<file path="config.mk">
export PLATFORM = ihp-sg13g2
export DESIGN_NAME = freq_link_ctrl
export DESIGN_NICKNAME = d
export VERILOG_FILES = /design/src/rtl/freq_link_ctrl.sv
export SDC_FILE = /design/constraint.sdc
export NUM_CORES = 1
export LEC_CHECK = 0
export BUFFER_PORTS_ARGS = -buffer_cell sg13g2_buf_2
export CAP_MARGIN = 5
export CORE_MARGIN = 20
export CORE_UTILIZATION = 41
export CTS_BUF_LIST = sg13g2_buf_4 sg13g2_buf_8
export CTS_CLUSTER_DIAMETER = 30
export DETAILED_ROUTE_END_ITERATION = 16
export SLEW_MARGIN = 15
export SYNTH_ARGS = -nofsm -noshare
export SYNTH_HDL_FRONTEND = slang
export SYNTH_SLANG_ARGS = --single-unit
</file>
<file path="constraint.sdc">
create_clock -name clk -period 1.2 [get_ports clk]
set_input_delay 0.36 -clock clk [delete_from_list [all_inputs] [get_ports clk]]
set_output_delay 0.36 -clock clk [all_outputs]
set_load 0.02 [all_outputs]
</file>
<file path="src/rtl/freq_link_ctrl.sv">
// Half-duplex link scheduler: serializes TX bytes into timed encoder slots and
// assembles decoder strobes into RX bytes, keeping the decoder deaf during TX.
module freq_link_ctrl #(
  parameter int BIT_CYCLES = 16,
  parameter int GAP_CYCLES = 4,
  parameter int RX_TIMEOUT = 64
) (
  input  logic       clk,
  input  logic       rst_n,
  input  logic       tx_valid,
  input  logic [7:0] tx_data,
  output logic       tx_ready,
  output logic       tx_done,
  output logic       enc_en,
  output logic       enc_data,
  output logic       dec_en,
  input  logic       dec_bit_valid,
  input  logic       dec_bit,
  output logic [7:0] rx_data,
  output logic       rx_valid,
  output logic       rx_err,
  output logic       busy
);

  localparam int MAX_BG  = (BIT_CYCLES > GAP_CYCLES) ? BIT_CYCLES : GAP_CYCLES;
  localparam int MAX_ALL = (MAX_BG > RX_TIMEOUT) ? MAX_BG : RX_TIMEOUT;
  localparam int CW      = $clog2(MAX_ALL + 1);

  localparam logic [CW-1:0] BIT_LAST = CW'(BIT_CYCLES - 1);
  localparam logic [CW-1:0] GAP_LAST = (GAP_CYCLES > 0) ? CW'(GAP_CYCLES - 1) : '0;
  localparam logic [CW-1:0] RX_LAST  = CW'(RX_TIMEOUT - 1);

  typedef enum logic [1:0] {
    IDLE   = 2'd0,
    TX_BIT = 2'd1,
    TX_GAP = 2'd2,
    RX     = 2'd3
  } state_t;

  state_t        state;
  logic [7:0]    tx_shift;
  logic [2:0]    bit_idx;
  logic [CW-1:0] slot_cnt;
  logic [7:0]    rx_shift;
  logic [2:0]    rx_cnt;
  logic [CW-1:0] rx_timer;

  // An incoming strobe claims the channel before any pending transmit.
  assign tx_ready = (state == IDLE) && !dec_bit_valid;

  always_ff @(posedge clk or negedge rst_n) begin
    if (!rst_n) begin
      state    <= IDLE;
      tx_shift <= '0;
      bit_idx  <= '0;
      slot_cnt <= '0;
      rx_shift <= '0;
      rx_cnt   <= '0;
      rx_timer <= '0;
      tx_done  <= 1'b0;
      enc_en   <= 1'b0;
      enc_data <= 1'b0;
      dec_en   <= 1'b1;
      rx_data  <= '0;
      rx_valid <= 1'b0;
      rx_err   <= 1'b0;
      busy     <= 1'b0;
    end else begin
      tx_done  <= 1'b0;
      rx_valid <= 1'b0;
      rx_err   <= 1'b0;
      case (state)
        IDLE: begin
          if (dec_bit_valid) begin
            state       <= RX;
            rx_shift[0] <= dec_bit;
            rx_cnt      <= 3'd1;
            rx_timer    <= '0;
            busy        <= 1'b1;
          end else if (tx_valid && tx_ready) begin
            state    <= TX_BIT;
            tx_shift <= tx_data;
            bit_idx  <= 3'd0;
            slot_cnt <= '0;
            enc_en   <= 1'b1;
            enc_data <= tx_data[0];
            dec_en   <= 1'b0;
            busy     <= 1'b1;
          end
        end

        // With no gap configured, bit slots run back to back inside TX_BIT.
        TX_BIT: begin
          if (slot_cnt == BIT_LAST) begin
            slot_cnt <= '0;
            if (GAP_CYCLES != 0) begin
              state    <= TX_GAP;
              enc_en   <= 1'b0;
              enc_data <= 1'b0;
            end else if (bit_idx == 3'd7) begin
              state    <= IDLE;
              enc_en   <= 1'b0;
              enc_data <= 1'b0;
              dec_en   <= 1'b1;
              busy     <= 1'b0;
              tx_done  <= 1'b1;
            end else begin
              bit_idx  <= bit_idx + 3'd1;
              enc_data <= tx_shift[bit_idx + 3'd1];
            end
          end else begin
            slot_cnt <= slot_cnt + CW'(1);
          end
        end

        TX_GAP: begin
          if (slot_cnt == GAP_LAST) begin
            slot_cnt <= '0;
            if (bit_idx == 3'd7) begin
              state   <= IDLE;
              dec_en  <= 1'b1;
              busy    <= 1'b0;
              tx_done <= 1'b1;
            end else begin
              state    <= TX_BIT;
              bit_idx  <= bit_idx + 3'd1;
              enc_en   <= 1'b1;
              enc_data <= tx_shift[bit_idx + 3'd1];
            end
          end else begin
            slot_cnt <= slot_cnt + CW'(1);
          end
        end

        // A strobe landing on the timeout cycle still counts as a bit.
        RX: begin
          if (dec_bit_valid) begin
            rx_timer         <= '0;
            rx_shift[rx_cnt] <= dec_bit;
            if (rx_cnt == 3'd7) begin
              rx_data  <= {dec_bit, rx_shift[6:0]};
              rx_valid <= 1'b1;
              state    <= IDLE;
              busy     <= 1'b0;
            end else begin
              rx_cnt <= rx_cnt + 3'd1;
            end
          end else if (rx_timer == RX_LAST) begin
            rx_err <= 1'b1;
            state  <= IDLE;
            busy   <= 1'b0;
          end else begin
            rx_timer <= rx_timer + CW'(1);
          end
        end

        default: state <= IDLE;
      endcase
    end
  end

endmodule
</file>
==> results of run 1 <==
flip-flops by register name, indices dropped and copies added, names as in the netlist:
| register | cells |
|---|---|
| rx_data | 8 |
| tx_shift | 8 |
| rx_shift | 7 |
| rx_timer | 7 |
| slot_cnt | 7 |
| bit_idx | 3 |
| rx_cnt | 3 |
| state | 2 |
| busy | 1 |
| dec_en | 1 |
| enc_data | 1 |
| enc_en | 1 |
| rx_err | 1 |
| rx_valid | 1 |
| tx_done | 1 |
routing by layer:
| layer | wire (um) | vias up |
|---|---|---|
| Metal1 | - | 1115 |
| Metal2 | 4080 | 909 |
| Metal3 | 3660 | 18 |
| Metal4 | 68 | 0 |
| Metal5 | 0 | - |
kinds of logic (layout without fill, tap and decap cells):
logic type	Yosys count	count (layout)	share of synthesized area, %
AND/OR/NAND/NOR	97	97	18.8
buffers and inverters	21	105	3.06
flip-flops	52	52	54.3
XOR/XNOR	6	6	1.86
multiplexers	27	27	10.4
AO/OA/AOI/OAI	54	54	11.5
what timing repair did:
item                                    in CTS  in global routing
gates resized for setup                      0                  2
endpoints found under the setup margin       0                  6
setup buffers                                0                  4
power groups by stage:
stage / Combinational, W / Sequential [W] / Clock, W
3_5_place_dp: 0.00172 / 0.00344 / 0
4_1_cts: 0.00173 / 0.00340 / 0.000674
2_1_floorplan: 0.00113 / 0.00343 / 0
5_1_grt: 0.00194 / 0.00346 / 0.000733
6_report: 0.00175 / 0.00341 / 0.000646
3_3_place_gp: 0.00170 / 0.00343 / 0
worst paths after layout:
path                                    startpoint                      end  slack [ns]  cells past startpoint
setup / recovery              state[0]$_DFFE_PN0P_                 tx_ready        0.07                      3
hold / removal                enc_data$_DFFE_PN0P_     enc_data$_DFFE_PN0P_        0.30                      2
setup reg to reg           rx_timer[1]$_DFFE_PN0P_     state[0]$_DFFE_PN0P_        0.09                      6
hold reg to reg               enc_data$_DFFE_PN0P_     enc_data$_DFFE_PN0P_        0.30                      2
max in group asynchronous                    rst_n  tx_shift[2]$_DFFE_PN0P_        0.50                      2
min in group asynchronous                    rst_n     state[0]$_DFFE_PN0P_        0.40                      1
cell usage after synthesis:
library cell  number  area share, %
a21o_1             2           0.54
a21oi_1           16            3.1
a21oi_2            1           0.31
a221oi_1           5            1.5
a22oi_1            5            1.2
and2_1             6            1.2
and3_1             2           0.54
and3_2             2           0.54
and4_1             1           0.31
buf_1              4           0.62
buf_2              6            1.2
dfrbpq_1          52             54
inv_1             11            1.3
mux2_1            27             10
nand2_1           15            2.3
nand2_2            1           0.23
nand2b_1          13            2.5
nand3_1           11            2.1
nand4_1            3           0.70
nor2_1            20            3.1
nor2b_1            6            1.2
nor3_1             9            1.7
nor3_2             4            1.4
nor4_1             3           0.70
o21ai_1           25            4.8
or4_1              1           0.31
xnor2_1            2           0.62
xor2_1             4            1.2
worst register-to-register path, stage delays in order, from the launching register on:
cell and delay, ns:
dfrbpq_1 0.23, nand4_1 0.12, buf_2 0.12, nor3_2 0.10, o21ai_1 0.11, nor3_2 0.12
mux2_1 0.18
stage by stage:
stage	utilization (%)	setup slack, ns	cells	power [W]
detailed placement	48.4	-0.0212	324	0.00516
global route	50.1	0.00537	341	0.00613
global placement	48.4	-0.0157	324	0.00513
CTS	49.8	0.00581	337	0.00581
floorplan	-	0.0688	257	0.00457
finish	50.1	0.0677	341	0.00580
final cells by class:
class                      count  area share, %
sequential                    52           46.8
multi-input combinational    184           36.7
timing repair buffer          81           12.6
clock buffer                   9           2.40
inverter                      11           1.10
clock inverter                 4          0.399
==> flow_summary.json, run 1 <==
{
  "ant_nets": 0,
  "globalRoutemetal4Util_pct": 0,
  "grt_pass1_wl_um": 12500,
  "drv_fanout": 0,
  "p_switching_w": 0.00155,
  "grt_pass1_vias": 2190,
  "areaGrowthSynthToFinish_pct": 16.2,
  "path_clk_slew_ns": 0.05,
  "cpLargestDelayFamily": "flip-flops",
  "fmax_ghz": 0.883,
  "slew_headroom_pct": 90.9,
  "ys_warn_count": 1,
  "critical_path_class": "flop to output port",
  "numCtsBuffers": 9,
  "fp.dieH_um": 147,
  "syn_avg_cell_area_um2": 18.2,
  "ys_seq_area_share_pct": 54.3,
  "hold_viol": 0,
  "tightestPinTransition_ns": 0.229,
  "status": "finished, final reports clean",
  "critPathSlowestCell": "dfrbpq_2",
  "seqPwrFrac_pct": 58.7,
  "finClkSkew_ns": 0.00303,
  "rsz0062_at_grt": "false",
  "crit_arrival_ns": 0.77,
  "p_leak_nw": 362,
  "drc": 0,
  "synth_cells": 257,
  "layout-drive-gt1-share_pct": 17.3,
  "globalRoute.busiestLayer": "Metal2",
  "dp_hpwl_um": 6120,
  "wl_per_cell_um": 22.9,
  "routed_via_density": 5.99,
  "final_common_cell": "dfrbpq_1",
  "final_cell_mix": "50 x dfrbpq_1, 41 x buf_1, 38 x buf_2, 27 x mux2_1, 25 x o21ai_1",
  "switching_share_pct": 26.7,
  "initial_core_util_pct": 43.1,
  "multi_input_area_mm2": 0.00200,
  "clock_power_share_pct": 11.1,
  "grt_max_degree": 9,
  "grt_use_metal3_pct": 8.49,
  "coreArea_mm2": 0.0109,
  "placed_area_mm2": 0.00526,
  "combPwrFrac_pct": 30.1,
  "clockRootBuffer": "buf_4",
  "via_count": 2042,
  "clkLatencyLatePin_ns": 0.23,
  "final_area_mm2": 0.00545,
  "synth.cell_area_mm2": 0.00469,
  "powerDensity_mw_per_mm2": 1060,
  "drv_cap": 0,
  "overflow": 0,
  "totalWireLength_um": 7800,
  "path_cells": "nor3_2 > buf_1 > buf_2",
  "whs_ns": 0.299,
  "setup_violations": 0,
  "die-area_mm2": 0.0216,
  "num_rows": 27,
  "crit_fanout": 7,
  "ios": 29,
  "syn-num-nets": 270,
  "peakVddDrop_mv": 9.10,
  "drt-pass1-iter-count": 4,
  "period_needed_ns": 1.13,
  "htree_levels": 3,
  "antenna_found_initial": 0,
  "clock_sinks": 52,
  "critPathRequiredTime_ns": 0.84,
  "portBuffers": 28,
  "finalCritPeriodShare_pct": 94.4,
  "globalplace.congestion": 0.482,
  "synth_seq_cells": 52,
  "maxSlewViolCount": 0,
  "track_usage_pct": 5.04,
  "hold_class": "flop to flop",
  "startpoint_type": "flop",
  "cts_tree": "built",
  "ctsHoldBuffers": 0,
  "num-fill-cells": 641,
  "grtUsagemetal2_pct": 12.1,
  "end_kind": "output port",
  "p_int_w": 0.00426,
  "path_buf_inv": 2,
  "synth_cell_types": 28,
  "dieWidth_um": 147,
  "final_nets": 352,
  "setup_tns_ns": 0,
  "seq_area_mm2": 0.00255,
  "tap-cell-count": 0,
  "cp_slowest_stage_delay_ns": 0.22,
  "n_antenna_cell": 0,
  "clockBufferDepth": 2,
  "drt_iter0_drc": 95
}
(Power assumes the default switching activity.)
==> inputs of run 2 (changes only) <==
ABC_AREA = 1   (was default)
BUFFER_PORTS_ARGS = -buffer_cell sg13g2_buf_4   (was -buffer_cell sg13g2_buf_2)
CAP_MARGIN = 20   (was 5)
==> run 2 against run 1 <==
Non-clock buffer count shrank 16. Global-route usage shrank 0.12 points. Final cell count grew 5.6%. Synthesized cell count grew 11%. Largest power group unchanged. Highest routed layer unchanged.
==> flow_summary.json, run 2 <==
{
  "powerDensity_mw_per_mm2": 987,
  "routed_via_density": 5.36,
  "drv_fanout": 0,
  "via_count": 1929,
  "ys.flop_type": "dfrbpq_1",
  "startpoint_type": "flop",
  "ios": 29,
  "rsz0062_at_grt": "false",
  "hold_class": "flop to flop",
  "tightestPinTransition_ns": 0.229,
  "die-area_mm2": 0.0210,
  "r2r_slack_ns": 0.09,
  "grt_pass1_wl_um": 11900,
  "synth.cell_area_mm2": 0.00451,
  "totalWireLength_um": 6960,
  "ant_nets": 0,
  "critPathRequiredTime_ns": 0.84,
  "dp_hpwl_um": 5530,
  "maxSlewViolCount": 0,
  "num-fill-cells": 635,
  "cp_common_cell": "nor2_2",
  "seqPwrFrac_pct": 59.6,
  "clockBufferDepth": 2,
  "path_clk_slew_ns": 0.05,
  "synth_cell_types": 21,
  "drv_cap": 0,
  "p_switching_w": 0.00141,
  "clock_sinks": 52,
  "final_cell_mix": "72 x nand2_1, 50 x dfrbpq_1, 39 x inv_1, 37 x buf_4, 29 x buf_1",
  "synth_area_leaders": "dfrbpq_1 56%, nand2_1 12%, mux2_1 5.6%, o21ai_1 4.6%, inv_1 4.3%",
  "setup_violations": 0,
  "final_common_cell": "nand2_1",
  "p_total_w": 0.00533,
  "cts_tree": "built",
  "coreArea_mm2": 0.0107,
  "overflow": 0,
  "end_kind": "output port",
  "path_cells": "nor2_2 > inv_2 > nor2_2 > buf_8",
  "grt_max_degree": 9,
  "period_needed_ns": 1.12,
  "fmax_ghz": 0.891,
  "layout-drive-gt1-share_pct": 16.4,
  "final_nets": 371,
  "tap-cell-count": 0,
  "route.metal3.wl_um": 3040,
  "critical_path_class": "flop to output port",
  "crit_fanout": 3,
  "portBuffers": 28,
  "synth_commonest_cells": "73 x nand2_1, 52 x dfrbpq_1, 36 x inv_1",
  "globalplace.congestion": 0.494,
  "drt-pass1-iter-count": 4,
  "clock_power_share_pct": 12.2,
  "slew_headroom_pct": 90.9,
  "p_int_w": 0.00392,
  "dieWidth_um": 145,
  "hold_start": "dec_en$_DFFE_PN1P_",
  "num_rows": 27,
  "numCtsBuffers": 9,
  "areaGrowthSynthToFinish_pct": 19.7,
  "route.metal4.wl_um": 127,
  "setup_tns_ns": 0,
  "combPwrFrac_pct": 28.2,
  "synth_area_leader_cell": "dfrbpq_1",
  "clkLatencyLatePin_ns": 0.23,
  "cp_slowest_stage_delay_ns": 0.20,
  "p_leak_nw": 354,
  "reg2reg_to": "rx_shift[6]$_DFFE_PN0P_",
  "grt_pass1_vias": 2062,
  "r2r_start": "state[1]$_DFFE_PN0P_",
  "critPathSlowestCell": "dfrbpq_2",
  "antenna_found_initial": 0,
  "fp.dieH_um": 145,
  "min_path_cells": 2,
  "reg_top3": "rx_data: 8 flops, tx_shift: 8 flops",
  "ctsHoldBuffers": 0,
  "synth_top_area_share_pct": 56.5,
  "track_usage_pct": 4.92,
  "drc": 0,
  "drt_iter0_drc": 77,
  "switching_share_pct": 26.4,
  "peakVddDrop_mv": 13.4,
  "metal2_length_um": 3800,
  "synth_cells": 284,
  "htree_levels": 3,
  "status": "finished, final reports clean",
  "finClkSkew_ns": 0.00332,
  "ys_seq_area_share_pct": 56.5,
  "wl_per_cell_um": 19.3,
  "hold_path_end": "dec_en$_DFFE_PN1P_",
  "initial_core_util_pct": 42.3,
  "r2r_cells": 7,
  "hold_viol": 0,
  "syn_avg_cell_area_um2": 15.9,
  "post-synth-top-count-cell": "nand2_1",
  "ys_warn_count": 1,
  "clockRootBuffer": "buf_4",
  "synth_seq_cells": 52,
  "crit_arrival_ns": 0.76,
  "n_antenna_cell": 0,
  "finalCritPeriodShare_pct": 93.6,
  "syn-num-nets": 297
}
## run 2: changes by cell type in the layout (fill, tap and decap cells not counted), sizes merged, moves of 6 or more
cell and delta:
and2 -6, buf -16, inv +25, mux2 -13
nand2 +60, nand2b -11, nand3 +8, nor2 +7
## run 2: stage by stage
stage,hold WS [ns],instance area [um^2],setup slack [ns],cells,util [%]
finish,0.292,5400,0.0773,360,50.6
global route,0.283,5400,0.00161,360,50.6
CTS,0.294,5290,0.00563,348,49.6
detailed placement,0.279,5110,0.0228,333,47.9
global placement,0.275,5110,0.0524,333,47.9
floorplan,0.259,4510,0.151,284,-
## run 2: power groups by stage
stage	logic, W	clock network (W)	registers [W]
floorplan	0.000931	0	0.00321
CTS	0.00143	0.000680	0.00319
global route	0.00171	0.000733	0.00321
detailed placement	0.00139	0	0.00323
global placement	0.00136	0	0.00322
finish	0.00150	0.000649	0.00318
## run 2: what timing repair did
item / CTS / global route
setup buffers: 2 / 13
gates resized for setup: 5 / 5
pin swaps: 0 / 4
endpoints found under the setup margin: 1 / 20
## run 2: logic make-up after synthesis
family	Yosys count	synth area share, %
AO/OA/AOI/OAI	41	8.36
multiplexers	14	5.63
XOR/XNOR	2	0.643
AND/OR/NAND/NOR	137	24.2
flip-flops	52	56.5
buffers and inverters	38	4.74
## run 2: worst max-delay path, delay by kind of cell, from the launching register on
family | cells | cell delay (ns)
flip-flops | 1 | 0.20
AND/OR/NAND/NOR | 2 | 0.19
buffers and inverters | 2 | 0.15
## run 2: area by class of cell
class | count | area [um^2] | share of cell area (%)
multi-input cells | 194 | 1770 | 32.7
clock inverters | 4 | 21.8 | 0.403
inverters | 36 | 198 | 3.66
repair buffers | 65 | 733 | 13.6
flip-flops and latches | 52 | 2550 | 47.2
clock buffers | 9 | 131 | 2.42
## run 2: how the worst max path moves through the flow
stage                                       start                    to  slack (ns)  cells after the start
final                        state[0]$_DFFE_PN0P_              tx_ready        0.08                      4
after global routing      slot_cnt[0]$_DFFE_PN0P_  state[1]$_DFFE_PN0P_       0.002                      9
after CTS                    state[1]$_DFFE_PN0P_              tx_ready       0.006                      5
after detailed placement            dec_bit_valid      busy$_DFFE_PN0P_        0.02                      9
after global placement              dec_bit_valid  enc_data$_DFFE_PN0P_        0.05                      9
after floorplan                     dec_bit_valid  state[0]$_DFFE_PN0P_        0.15                      8
## run 2: per-layer routing
metal / up-vias / part of all wire (%) / track usage (%)
Metal1: 1111 / - / -
Metal2: 792 / 55 / 12.2
Metal3: 26 / 44 / 7.96
Metal4: 0 / 1.8 / 0
Metal5: - / 0 / 0
==> inputs of run 3 (changes only) <==
MAX_ROUTING_LAYER = Metal4   (was default)
==> run 3 against run 2 <==
Count of clock-buffer cells in the layout unchanged. Register-to-register slack about the same. Critical path depth unchanged. Utilization unchanged. Global-route usage rose by 1.9 points. Largest cell class unchanged. Fmax up 0.21%. Die area unchanged. Critical path type unchanged.
==> flow_summary.json, run 3 (synthesis results as in run 2) <==
{
  "path_cells": "nor2_2 > inv_2 > nor2_2 > buf_8",
  "seqPwrFrac_pct": 59.6,
  "totalWireLength_um": 6980,
  "n_antenna_cell": 0,
  "hold_class": "flop to flop",
  "finClkSkew_ns": 0.00332,
  "hold_viol": 0,
  "fp.dieH_um": 145,
  "period_needed_ns": 1.12,
  "ant_nets": 0,
  "grt_pass1_wl_um": 11900,
  "peakVddDrop_mv": 13.4,
  "drv_fanout": 0,
  "htree_levels": 3,
  "clockBufferDepth": 2,
  "layout-drive-gt1-share_pct": 16.4,
  "reg_top3": "rx_data: 8 flops, tx_shift: 8 flops",
  "p_switching_w": 0.00141,
  "globalplace.congestion": 0.603,
  "drt_iter0_drc": 112,
  "dp.cells": 333,
  "drc": 0,
  "grt_max_degree": 9,
  "initial_core_util_pct": 42.3,
  "setup_tns_ns": 0,
  "switching_share_pct": 26.4,
  "areaGrowthSynthToFinish_pct": 19.7,
  "tap-cell-count": 0,
  "ctsHoldBuffers": 0,
  "critPathRequiredTime_ns": 0.84,
  "numCtsBuffers": 9,
  "critical_path_class": "flop to output port",
  "via_count": 1932,
  "final_nets": 371,
  "drt-pass1-iter-count": 4,
  "clock_power_share_pct": 12.2,
  "critPathSlowestCell": "dfrbpq_2",
  "routed_via_density": 5.37,
  "portBuffers": 28,
  "status": "finished, final reports clean",
  "final_common_cell": "nand2_1",
  "crit_arrival_ns": 0.76,
  "grt_pass1_vias": 2062,
  "p_total_w": 0.00533,
  "multi_input_area_mm2": 0.00177,
  "p_int_w": 0.00392,
  "layout.cells.non_filler": 360,
  "die-area_mm2": 0.0210,
  "cp_common_cell": "nor2_2",
  "startpoint_type": "flop",
  "slew_headroom_pct": 91.0,
  "antenna_found_initial": 0,
  "rsz0062_at_grt": "false",
  "p_leak_nw": 354,
  "fmax_ghz": 0.893,
  "end_kind": "output port",
  "overflow": 0,
  "num_rows": 27,
  "dp_hpwl_um": 5530,
  "dieWidth_um": 145,
  "coreArea_mm2": 0.0107,
  "cp_slowest_stage_delay_ns": 0.20,
  "num-fill-cells": 635,
  "path_clk_slew_ns": 0.05,
  "clkLatencyLatePin_ns": 0.23,
  "final_cell_mix": "72 x nand2_1, 50 x dfrbpq_1, 39 x inv_1, 37 x buf_4, 29 x buf_1",
  "powerDensity_mw_per_mm2": 987,
  "crit_fanout": 3,
  "clockRootBuffer": "buf_4",
  "seq_area_mm2": 0.00255,
  "finalCritPeriodShare_pct": 93.4,
  "maxSlewViolCount": 0,
  "setup_violations": 0,
  "ios": 29,
  "wl_per_cell_um": 19.4,
  "cts_tree": "built",
  "combPwrFrac_pct": 28.2,
  "tightestPinTransition_ns": 0.225,
  "track_usage_pct": 6.85,
  "clock_sinks": 52,
  "drv_cap": 0
}
-- run 3: power by group through the flow --
stage / clock network, W / registers, W / logic, W
6_report: 0.000648 / 0.00318 / 0.00150
5_1_grt: 0.000733 / 0.00321 / 0.00171
4_1_cts: 0.000680 / 0.00319 / 0.00143
3_5_place_dp: 0 / 0.00323 / 0.00139
3_3_place_gp: 0 / 0.00322 / 0.00136
2_1_floorplan: 0 / 0.00321 / 0.000931
-- run 3: per-layer routing --
layer   part of all wire, %  wire (um)  vias to the layer above  track usage (%)
Metal1                    -          -                     1111                -
Metal3                   44       3040                       27             7.97
Metal5                    0          0                        -                -
Metal4                  1.5        105                        0                0
Metal2                   55       3840                      794             12.2
-- run 3: path summary, 6_finish.rpt --
| kind | endpoint | cells after the start | from | slack [ns] |
|---|---|---|---|---|
| setup / recovery | tx_ready | 4 | state[0]$_DFFE_PN0P_ | 0.08 |
| hold / removal | dec_en$_DFFE_PN1P_ | 2 | dec_en$_DFFE_PN1P_ | 0.29 |
| setup reg to reg | rx_shift[6]$_DFFE_PN0P_ | 7 | state[1]$_DFFE_PN0P_ | 0.09 |
| hold reg to reg | dec_en$_DFFE_PN1P_ | 2 | dec_en$_DFFE_PN1P_ | 0.29 |
| max in group asynchronous | rx_data[3]$_DFFE_PN0P_ | 3 | rst_n | 0.55 |
| min in group asynchronous | slot_cnt[1]$_DFFE_PN0P_ | 1 | rst_n | 0.33 |
-- run 3: what timing repair did --
item,4_1_cts,5_1_grt
pin swaps,0,4
setup buffers,2,13
endpoints found under the setup margin,1,20
resized for setup,5,5
-- run 3: critical path: cells and delay by family, from the launching register on --
family / cells / cell delay (ns)
buf+inv: 2 / 0.15
simple gates: 2 / 0.17
flops: 1 / 0.20
-- run 3: per-stage QoR --
| step | utilization (%) | instance area, um^2 | worst slack [ns] | hold slack, ns |
|---|---|---|---|---|
| after floorplan | - | 4510 | 0.151 | 0.259 |
| after global placement | 47.9 | 5110 | 0.0524 | 0.275 |
| after detailed placement | 47.9 | 5110 | 0.0228 | 0.279 |
| after CTS | 49.6 | 5290 | 0.00563 | 0.294 |
| after global routing | 50.6 | 5400 | 0.00230 | 0.282 |
| final | 50.6 | 5400 | 0.0797 | 0.292 |
-- run 3: cell type report --
class                   count  share of cell area [%]
repair buffers             65                    13.6
multi-input cells         194                    32.7
clock buffers               9                    2.42
clock inverters             4                   0.403
inverters                  36                    3.66
flip-flops and latches     52                    47.2
